===== src/rtl/stream_mux_pkg.sv =====
// stream_mux_pkg
// Shared constants for the round-robin stream multiplexer:
//   MODE_FIXED / MODE_RR : encodings of the top-level 'mode' input
//   BEAT_CNT_W           : width of the delivered-beat counter
package stream_mux_pkg;

  localparam logic MODE_FIXED = 1'b0;
  localparam logic MODE_RR    = 1'b1;

  localparam int BEAT_CNT_W = 16;

endpackage


===== src/rtl/rr_arbiter.sv =====
// rr_arbiter
// Combinational round-robin search: returns the first asserted request at or
// above 'ptr', wrapping from N_CH-1 back to 0.
// Ports:
//   req       [N_CH-1:0]  request vector
//   ptr       [SEL_W-1:0] starting channel of the search (always < N_CH)
//   gnt_valid             some request was found
//   gnt_idx   [SEL_W-1:0] index of the granted channel
module rr_arbiter #(
  parameter int N_CH = 8,
  localparam int SEL_W = (N_CH > 1) ? $clog2(N_CH) : 1
) (
  input  logic [N_CH-1:0]  req,
  input  logic [SEL_W-1:0] ptr,
  output logic             gnt_valid,
  output logic [SEL_W-1:0] gnt_idx
);

  localparam logic [SEL_W:0] N_CH_EXT = (SEL_W + 1)'(N_CH);

  // Rotate the request vector so that channel 'ptr' lands on bit 0; the
  // doubled vector makes the wrap-around free.
  logic [N_CH-1:0]  req_rot;
  logic [SEL_W-1:0] offset;
  logic [SEL_W:0]   sum;

  assign req_rot = N_CH'({req, req} >> ptr);

  always_comb begin
    gnt_valid = 1'b0;
    offset    = '0;
    for (int k = 0; k < N_CH; k++) begin
      if (!gnt_valid && req_rot[k]) begin
        gnt_valid = 1'b1;
        offset    = SEL_W'(k);
      end
    end
  end

  // Undo the rotation: (ptr + offset) mod N_CH, with one extra bit so the
  // sum cannot overflow before the modulo correction.
  assign sum     = {1'b0, ptr} + {1'b0, offset};
  assign gnt_idx = (sum >= N_CH_EXT) ? SEL_W'(sum - N_CH_EXT) : sum[SEL_W-1:0];

endmodule


===== src/rtl/stream_mux_rr.sv =====
// stream_mux_rr
// N_CH-to-1 stream multiplexer with a one-deep registered output.
// Channel choice is either a fixed select (mode=0) or round-robin (mode=1).
// Ports:
//   clk, rst_n              clock, asynchronous active-low reset
//   in_valid/in_data        per-channel beats, channel i at [i*DATA_W +: DATA_W]
//   in_ready                one-hot (or zero) accept strobe to the granted channel
//   sel, mode               fixed channel select, arbitration mode
//   out_valid/out_data/out_ch/out_ready  registered output beat and its source
//   beat_cnt                wrapping count of beats accepted downstream
module stream_mux_rr
  import stream_mux_pkg::*;
#(
  parameter int N_CH   = 8,
  parameter int DATA_W = 8,
  localparam int SEL_W = (N_CH > 1) ? $clog2(N_CH) : 1
) (
  input  logic                   clk,
  input  logic                   rst_n,
  input  logic [N_CH-1:0]        in_valid,
  input  logic [N_CH*DATA_W-1:0] in_data,
  output logic [N_CH-1:0]        in_ready,
  input  logic [SEL_W-1:0]       sel,
  input  logic                   mode,
  output logic                   out_valid,
  output logic [DATA_W-1:0]      out_data,
  output logic [SEL_W-1:0]       out_ch,
  input  logic                   out_ready,
  output logic [BEAT_CNT_W-1:0]  beat_cnt
);

  localparam int SEL_SPAN = 1 << SEL_W;

  logic                  out_valid_reg;
  logic [DATA_W-1:0]     out_data_reg;
  logic [SEL_W-1:0]      out_ch_reg;
  logic [SEL_W-1:0]      rr_ptr_reg, rr_ptr_next;
  logic [BEAT_CNT_W-1:0] beat_cnt_reg;

  logic                  rr_gnt_valid;
  logic [SEL_W-1:0]      rr_gnt_idx;
  logic [SEL_SPAN-1:0]   valid_ext;
  logic                  fix_gnt_valid;
  logic                  gnt_valid;
  logic [SEL_W-1:0]      gnt_idx;
  logic                  can_load;
  logic                  load;
  logic                  deliver;
  logic [DATA_W-1:0]     ch_data [N_CH];

  rr_arbiter #(.N_CH(N_CH)) u_rr_arbiter (
    .req       (in_valid),
    .ptr       (rr_ptr_reg),
    .gnt_valid (rr_gnt_valid),
    .gnt_idx   (rr_gnt_idx)
  );

  // Zero-extending in_valid to the full select range makes any sel >= N_CH
  // read a 0, so an out-of-range select simply never grants.
  assign valid_ext     = SEL_SPAN'(in_valid);
  assign fix_gnt_valid = valid_ext[sel];

  assign gnt_valid = (mode == MODE_RR) ? rr_gnt_valid : fix_gnt_valid;
  assign gnt_idx   = (mode == MODE_RR) ? rr_gnt_idx   : sel;

  assign can_load = !out_valid_reg || out_ready;
  // Gating with rst_n keeps in_ready low for the whole reset period.
  assign load     = rst_n && gnt_valid && can_load;
  assign deliver  = out_valid_reg && out_ready;

  generate
    for (genvar gi = 0; gi < N_CH; gi++) begin : g_ch
      assign ch_data[gi]  = in_data[gi*DATA_W +: DATA_W];
      assign in_ready[gi] = load && (gnt_idx == SEL_W'(gi));
    end
  endgenerate

  // The pointer only advances on a round-robin load; a fixed-mode load or a
  // mode change leaves it where it was.
  always_comb begin
    rr_ptr_next = rr_ptr_reg;
    if (load && (mode == MODE_RR)) begin
      rr_ptr_next = (gnt_idx == SEL_W'(N_CH - 1)) ? '0 : gnt_idx + 1'b1;
    end
  end

  always_ff @(posedge clk or negedge rst_n) begin
    if (!rst_n) begin
      out_valid_reg <= 1'b0;
      out_data_reg  <= '0;
      out_ch_reg    <= '0;
      rr_ptr_reg    <= '0;
      beat_cnt_reg  <= '0;
    end else begin
      rr_ptr_reg <= rr_ptr_next;
      if (deliver) begin
        beat_cnt_reg <= beat_cnt_reg + BEAT_CNT_W'(1);
      end
      if (load) begin
        out_valid_reg <= 1'b1;
        out_data_reg  <= ch_data[gnt_idx];
        out_ch_reg    <= gnt_idx;
      end else if (deliver) begin
        out_valid_reg <= 1'b0;
      end
    end
  end

  assign out_valid = out_valid_reg;
  assign out_data  = out_data_reg;
  assign out_ch    = out_ch_reg;
  assign beat_cnt  = beat_cnt_reg;

endmodule


===== config.mk =====
export PLATFORM = asap7
export DESIGN_NAME = stream_mux_rr
export DESIGN_NICKNAME = d
export VERILOG_FILES = /design/src/rtl/stream_mux_pkg.sv /design/src/rtl/rr_arbiter.sv /design/src/rtl/stream_mux_rr.sv
export SDC_FILE = /design/constraint.sdc
export NUM_CORES = 1
export LEC_CHECK = 0
export ABC_AREA = 0
export BUFFER_PORTS_ARGS = -buffer_cell BUFx2_ASAP7_75t_R
export CORE_ASPECT_RATIO = 1.4
export CORE_MARGIN = 1
export CORE_UTILIZATION = 45
export CORNER = TC
export DETAILED_ROUTE_END_ITERATION = 10
export PLACE_DENSITY = 0.74
export SLEW_MARGIN = 20
export SYNTH_ARGS = -nofsm -noshare
export SYNTH_HDL_FRONTEND = slang
export SYNTH_SLANG_ARGS = --single-unit

===== constraint.sdc =====
# times in ps, capacitances in fF
create_clock -name clk -period 2190 [get_ports clk]
set_input_delay 547.5 -clock clk [delete_from_list [all_inputs] [get_ports clk]]
set_output_delay 547.5 -clock clk [all_outputs]
set_load 1 [all_outputs]

# --- Word level (Yosys, flattened, before mapping) ---
# Cells that the tools add are included.
classes:
  add_sub_neg: 4
  magnitude_cmp: 3
  n_eq_ne: 7
  shift: 1
  n_mux: 26
  n_bitwise: 1
  n_reduce_logical: 30
op_table:
  columns: ["cell", "n"]
  rows:
  - ["$bmux 8 s3", 1]
  - ["$mux 3", 7]
  - ["$logic_and 1x1->1", 19]
  - ["$add 16x1->16 const B", 1]
  - ["$mux 8", 2]
  - ["$shr 16x3->8", 1]
  - ["$mux 1", 13]
  - ["$eq 3x3->1 const B", 4]
  - ["$ge 4x4->1 const B", 2]
  - ["$logic_not 1->1", 8]
  - ["$eq 3x2->1 const B", 2]
  - ["$add 3x3->4", 1]
  - ["$lt 3x4->1 const B", 1]
  - ["$mux 2", 2]
  - ["$not 3->4", 1]
  - ["$add 3x1->3 const B", 1]
  - ["$bmux 1 s3", 1]
  - ["$eq 3x1->1 const B", 1]
  - ["$logic_not 3->1", 1]
  - ["$sub 3x1->3 const B", 1]
  - ["$reduce_bool 2->1", 1]
  - ["$logic_or 1x1->1", 1]
word_totals:
  reg_bits: 31
  in_bits: 79
  output_inout_bits: 36
  word_cells: 77

# --- Depth between registers and ports, before layout ---
# Gate-level depths: netlist of run 1.
logic_depth:
  ltp_word: 31
  ltp_mapped: 18
  depth_no_buf: 15

# --- Cells and area by module ---
# A second synthesis of run 1 with hierarchy kept.
hier_totals:
  cells_unflattened: 375
  area_unflattened_um2: 43.827
by_module_without_submodules:
  columns: ["module", "instances", "cells_each", "area_each_um2", "seq_area_each_um2"]
  rows:
  - ["stream_mux_rr", 1, 289, 35.269, 11.751]
  - ["rr_arbiter", 1, 86, 8.558, 0.000]

# --- Worst setup path before layout of run 1 ---
# OpenSTA, ideal clock, no wires.
synth_timing:
  path_type: "in2out"
  start: "input port in_valid[5]"
  end: "output port in_ready[4]"
  arrival_ps: 925.7
  required_ps: 1642.5
  slack_ps: 716.8
  path_stages: 13
  n_path_buf: 1
  cell_sequence: "AND2x2 -> AO21x2 -> AND3x1 -> OR3x1 -> AO32x1 -> NAND2x1 -> AO21x1 -> FAx1 -> XOR2x2 -> XNOR2x2 -> AOI211x1 -> BUFx2 -> AND3x1"
synth_between:
  elab_chain_len: 29
  elab_cells_between_ends: 42
  cone_classes: "add/sub: 2; order compare: 1; eq/ne: 1; shift: 1; mux: 20; reduce/logical: 17"
synth_rtl:
  columns: ["item", "line", "rtl"]
  rows:
  - ["start, declared", "stream_mux_rr.sv:20", "input logic [N_CH-1:0] in_valid,"]
  - ["$shr 16x3->8", "rr_arbiter.sv:27", "assign req_rot = N_CH'({req, req} >> ptr);"]
  - ["$mux 1", "rr_arbiter.sv:33", "if (!gnt_valid && req_rot[k]) begin"]
  - ["$logic_not 1->1", "rr_arbiter.sv:33", null]
  - ["$logic_and 1x1->1", "rr_arbiter.sv:33", null]
  - ["$mux 1", "rr_arbiter.sv:33", null]
  - ["$logic_not 1->1", "rr_arbiter.sv:33", null]
  - ["$logic_and 1x1->1", "rr_arbiter.sv:33", null]
  - ["$mux 1", "rr_arbiter.sv:33", null]
  - ["[13 not listed]", null, null]
  - ["$logic_and 1x1->1", "rr_arbiter.sv:33", null]
  - ["$mux 3", "rr_arbiter.sv:33", null]
  - ["$add 3x3->4", "rr_arbiter.sv:42", "assign sum = {1'b0, ptr} + {1'b0, offset};"]
  - ["$ge 4x4->1 / $sub 3x1->3 (equally long branches)", "rr_arbiter.sv:43", "assign gnt_idx = (sum >= N_CH_EXT) ? SEL_W'(sum - N_CH_EXT) : sum[SEL_W-1:0];"]
  - ["$mux 3", "rr_arbiter.sv:43", null]
  - ["$mux 3", "stream_mux_rr.sv:64", "assign gnt_idx = (mode == MODE_RR) ? rr_gnt_idx : sel;"]
  - ["$eq 3x3->1", "stream_mux_rr.sv:74", "assign in_ready[gi] = load && (gnt_idx == SEL_W'(gi));"]
  - ["$logic_and 1x1->1 (*)", "stream_mux_rr.sv:74", null]
  - ["end, declared", "stream_mux_rr.sv:22", "output logic [N_CH-1:0] in_ready,"]
# Mark *: on every way between the ends. The rest lies on a longest branch, timed or not. The select of a mux whose other input is x is not followed.

# --- Worst setup path after layout of run 1 ---
layout_timing:
  start: "input port sel[0]"
  end: "output port in_ready[5]"
layout_between:
  elab_chain_len: 6
  elab_cells_between_ends: 8
  cone_classes: "eq/ne: 1; mux: 4; reduce/logical: 3"
layout_rtl:
  columns: ["item", "line", "rtl"]
  rows:
  - ["start, declared", "stream_mux_rr.sv:23", "input logic [SEL_W-1:0] sel,"]
  - ["$bmux 1 s3", "stream_mux_rr.sv:61", "assign fix_gnt_valid = valid_ext[sel];"]
  - ["$mux 1 (implied by the code)", "stream_mux_rr.sv:61", null]
  - ["$mux 1", "stream_mux_rr.sv:63", "assign gnt_valid = (mode == MODE_RR) ? rr_gnt_valid : fix_gnt_valid;"]
  - ["$logic_and 1x1->1 (2 in series)", "stream_mux_rr.sv:68", "assign load = rst_n && gnt_valid && can_load;"]
  - ["$logic_and 1x1->1 (*)", "stream_mux_rr.sv:74", null]
# Marks and branches as above.

==> results.md, run 1 <==
* Crit path top cell by count: BUFx2
* Vias/cell at 7.10
* Switching Fraction at 0.431
* M3 Wirelength at 662 um
* Pin count of the biggest net entering global routing at 34
* Setup TNS at 0 ps
* Flop pwr share at 0.196
* Max-Cap Viols at 0
* Crit path launch type: primary input
* Initial DRT Pass Iterations at 4
* GRT overflow at 0
* Worst Tran Pin Value at 172 ps
* Routed Antenna Nets at 0
* Yosys warnings at 1
* Max Root-Sink Buffers at 2
* Min-delay worst type: flop to flop
* Post-synth cell types at 43
* Antenna diode count at 0
* Seq cells post-synth at 31
* Cell Area, Synth at 51.2 sq um
* Worst EP required at 1643 ps
* Final hold vios at 0
* Pleak at 0.0428 uW
* Peak supply drop at 0.793 mV
* PD cells at 2690 mW/mm^2
* Cell-internal power at 94.6 uW
* Worst path max stage delay at 97 ps
* Hold WS at 67.1 ps
* Row count at 46
* CP startpoint: sel[0]
* DR vias at 4,369
* First-pass GRT wire length at 1990 um
* Max reg flops at 16
* Post-CTS setup buffers at 0
* Hold Crit Start: beat_cnt[15]
* Reg2reg setup slack at 1544 ps
* Combinational Power Share at 0.726
* WL M2 at 428 um
* Cts bufs inserted at 5
* Resize count post-CTS at 0
* Slowest cell on crit path: AOI211x1
* Hold_buf cts at 0
* Worst Setup End Kind: primary output
* Placer Congestion at 0.566
* Die height at 14.6 um
* Status: finished clean
* Core area at 111 sq um
* # IOs at 115
* Area Growth Syn to Fin at 20.9%
* Relative slew margins at 0.462
* Inst Count DP at 608
* GRT Total Usage at 0.0950
* RSZ-0062 raised after global routing: false
* Fin crit period at 1577 ps
* Detailed Place HPWL at 1010 um
* Clock transition at path regs at 19 ps
* Final worst path period share at 0.720
* Clk network pwr share at 0.078
* Post-layout instance area at 61.9 sq um
* Final Max Slew Viols at 0
* Max layer used: M5
* H-tree levels at 2
* Die Width at 11.0 um
* DIE AREA at 161 sq um
* Worst-path maximum fanout at 20
* Cells after Synth at 398
* Clk Tree Root Cell: BUFx4
* Critical path, cell by cell: BUFx2 > INVx1 > OA211x2 > OR3x1 > AO21x1 > AO221x1 > AOI211x1 > AND3x1 > BUFx2
* Proportion of netlist area held by the largest area contributor at 0.230
* Finished Layout Cells at 615
* Sw power at 71.7 uW
* DRC violations left at 0
* TritonCTS clock tree: done
* Cell taking the most area after synthesis: DFFASRHQNx1
* Clock Sinks at 31
* Critical R2R Launch: rr_ptr_reg[0]
* WL/cell at 2.07 um
* Fraction of registers with async set/reset at 1.00
* Vias in the first global route at 4,123
* Final setup fails at 0
* DP Area at 61.0 sq um
* # nets final at 603
* Initial Util at 0.460
* Avg Inst Size Synth at 0.129 sq um
* Worst path arrival time at 1029 ps
* Synth Flop Type: DFFASRHQNx1
* WL final at 1270 um
* Area contributors post-synth: DFFASRHQNx1 (23%), AND2x2 (10%), AO21x1 (8.9%)
* Register area share after synthesis at 0.230
* Share of cells above drive strength 1 at 0.522
* Fmax achieved at 0.634 GHz
* IO buf count at 114
* DRT iter0 DRCs at 163
* Crit path kind: primary input to primary output
* Total power at 166 uW
* Clock Skew at 2.45 ps
* Worst-Skew Late Latency at 54 ps
* M4 wire len at 135 um
## power groups by stage
| stage | sequential [uW] | clock (uW) | combinational [uW] |
|---|---|---|---|
| finish | 32.6 | 13.0 | 121 |
| floorplan | 29.1 | 0 | 111 |
| global placement | 32.8 | 0 | 119 |
| detailed placement | 33.1 | 0 | 121 |
| global route | 33.3 | 13.7 | 126 |
| CTS | 32.7 | 13.2 | 121 |
## worst paths after layout
path / endpoint / depth (start not counted)
min reg2reg: beat_cnt[15] / 2
max: in_ready[5] / 9
min in group asynchronous: out_data[3] / 1
max reg2reg: rr_ptr_reg[2] / 14
max in group asynchronous: rr_ptr_reg[2] / 1
min: beat_cnt[15] / 2
## cell usage in the layout, fill, tap and decap left out, types with 2 or more instances in the layout
master,instances
OR3x1,11
OR2x2,11
OR4x1,2
BUFx4,5
AND2x2,60
NOR3x1,2
XNOR2x2,13
BUFx2,114
OA211x2,9
AO211x2,12
AO22x1,6
AO21x2,3
INVx1,40
AND3x1,10
OA21x2,11
AOI211x1,7
NOR2x1,7
AO221x1,18
XOR2x2,2
AO21x1,52
NAND2x1,10
OAI21x1,7
DFFASRHQNx1,31
TIEHIx1,31
AO222x2,24
AOI21x1,8
## cell families (layout without fill, tap and decap cells)
group                    Yosys count  after routing  synth area share
XOR/XNOR                          16             16            0.0504
AO/OA/AOI/OAI                    164            164             0.423
other                              1             31          0.000855
AND/OR/NAND/NOR                  117            117             0.207
flip-flops                        31             31             0.230
buffers and inverters             68            163            0.0858
adder cells (fa/ha/maj)            1              1           0.00399
## cell usage after synthesis (all sizes together) (8+ instances only)
master	number
AND2	61
AND3	11
AO21	55
AO211	12
AO221	18
AO222	24
AOI21	8
BUF	26
DFFASRHQN	31
INV	42
NAND2	10
OA21	11
OA211	9
OR2	11
OR3	11
XNOR2	14
## metal layers
layer / vias up / GRT usage
M1: 1684 / -
M7: - / 0
M2: 2343 / 0.190
M6: 0 / 0
M4: 50 / 0.0311
M5: 0 / 0.0294
M3: 292 / 0.208
## worst max-delay path: cells and delay by family
family / cells / cell delay (ps)
AO/OA/AOI/OAI: 4 / 270
buffers and inverters: 3 / 126
AND/OR/NAND/NOR: 2 / 70
## per-stage QoR
| stage | worst slack [ps] | utilization |
|---|---|---|
| global placement | 619 | 0.548 |
| detailed placement | 612 | 0.548 |
| global route | 594 | 0.556 |
| CTS | 612 | 0.556 |
| floorplan | 717 | - |
| finish | 613 | 0.556 |
## layout make-up
cell class                      instances  area, sq um
Inverter                               42         1.91
Fill cell                             620         49.5
Multi-Input combinational cell        298         35.0
Tap cell                               92         2.68
Timing Repair Buffer                  114         8.31
Clock buffer                            7        0.889
Tie cell                               31         1.36
Sequential cell                        31         11.8
(Power assumes the default switching activity.)
==> inputs of run 2 (changes only) <==
PLACE_DENSITY = 0.77   (was 0.74)
clock period = 1440 ps   (was 2190 ps; I/O delays follow)
==> results.md, run 2 (synthesized netlist as in run 1, its figures left out) <==
* Status: finished clean
* Fill cells at 636
* Pleak at 0.0428 uW
* TritonCTS clock tree: done
* Antenna diode count at 0
* Worst Tran Pin Value at 167 ps
* Peak supply drop at 1.07 mV
* Fin crit period at 1203 ps
* Final worst path period share at 0.836
* GRT overflow at 0
* Final hold vios at 0
* Max-Cap Viols at 0
* Die height at 14.6 um
* Final core area utilization at 0.556
* Finished Layout Cells at 615
* Cell-internal power at 144 uW
* Relative slew margins at 0.478
* Combinational Power Share at 0.726
* IO buf count at 114
* Core area at 111 sq um
* Detailed Place HPWL at 1020 um
* Row count at 46
* WL/cell at 2.06 um
* Max Root-Sink Buffers at 2
* Routed Antenna Nets at 0
* GRT Total Usage at 0.0956
* Worst EP required at 1080 ps
* Clk network pwr share at 0.078
* Crit path kind: primary input to primary output
* DRC violations left at 0
* Pin count of the biggest net entering global routing at 34
* Switching Fraction at 0.430
* Clock transition at path regs at 19 ps
* Cts bufs inserted at 5
* Clock Sinks at 31
* Max reg flops at 16
* Final setup fails at 0
* Min-delay worst type: flop to flop
* Flop pwr share at 0.196
* Die Width at 11.0 um
* Hold WS at 66.4 ps
* Initial DRT Pass Iterations at 5
* Clock Skew at 2.93 ps
* Worst path arrival time at 843 ps
* Pre-CTS setup slack at 239 ps
* Vias in the first global route at 4,130
* Setup TNS at 0 ps
* PD cells at 4080 mW/mm^2
* Inst Count DP at 608
* # IOs at 115
* # nets final at 603
* Initial Util at 0.460
* WL final at 1270 um
* Commonest non-fill, non-tap cells in the layout: BUFx2 (114), AND2x2 (60), AO21x1 (52)
* H-tree levels at 2
* Worst Setup End Kind: primary output
* Placer Congestion at 0.561
* Clk Tree Root Cell: BUFx4
* Area Growth Syn to Fin at 20.9%
* Worst-path maximum fanout at 23
* Worst-Skew Late Latency at 54 ps
* Hold_buf cts at 0
* Crit path launch type: primary input
* Fmax achieved at 0.831 GHz
* DRT iter0 DRCs at 179
* Post-CTS setup buffers at 0
* DIE AREA at 161 sq um
* Resize count post-CTS at 0
* DR vias at 4,408
* Sw power at 109 uW
* First-pass GRT wire length at 2000 um
* Share of cells above drive strength 1 at 0.522
* Vias/cell at 7.17
* Final Max Slew Viols at 0
* Most common cell after layout, fill and taps aside: BUFx2
* Worst setup margin at 237 ps
* RSZ-0062 raised after global routing: false
-- run 2: cell counts in the layout (fill, tap and decap cells not counted) --
Identical to the previous run, type by type.
-- run 2: metal layers --
metal	GRT usage	vias to the layer above	wire, um	part of all wire
M1	-	1685	-	-
M2	0.196	2298	415	0.33
M3	0.204	346	639	0.50
M4	0.0209	77	137	0.11
M5	0.0410	2	73	0.058
M6	0	0	0	0
M7	0	-	0	0
-- run 2: critical path: stages --
cell     delay (ps)
BUFx2            22
AND2x2           29
AOI21x1          19
OA211x2          46
OAI21x1          13
AO32x1           42
NAND2x1          16
AO21x1           30
FAx1             48
AND2x2           33
AO21x1           74
OA31x2           65
AND2x2           25
BUFx2            20
-- run 2: layout make-up --
class,count,area [sq um],area share
tie,31,1.36,0.0219
multi-input combinational,298,35.0,0.565
inverter,42,1.91,0.0309
clock buffer,7,0.889,0.0144
tap,92,2.68,0.0434
sequential,31,11.8,0.190
timing repair buffer,114,8.31,0.134
-- run 2: path summary, 6_finish.rpt --
| path | start | to | slack [ps] | cells past startpoint |
|---|---|---|---|---|
| min in group asynchronous | rst_n | out_data[4] | 325 | 1 |
| worst max register to register | rr_ptr_reg[0] | rr_ptr_reg[2] | 788 | 14 |
| worst min register to register | beat_cnt[15] | beat_cnt[15] | 66 | 2 |
| worst max-delay path | in_valid[6] | in_ready[3] | 237 | 14 |
| worst min-delay path | beat_cnt[15] | beat_cnt[15] | 66 | 2 |
| max in group asynchronous | rst_n | beat_cnt[14] | 1080 | 1 |
-- run 2: power by group through the flow --
stage                     registers (uW)  clock network [uW]  logic (uW)
final                               49.4                19.8         183
after global routing                50.3                20.9         192
after CTS                           49.5                20.0         183
after detailed placement            50.1                   0         183
after global placement              49.9                   0         181
after floorplan                     44.3                   0         169
-- run 2: per-stage QoR --
step	instance area (sq um)	power (uW)
after floorplan	52.5	213
after global placement	61.0	231
after detailed placement	61.0	233
after CTS	61.9	253
after global routing	61.9	263
final	61.9	253
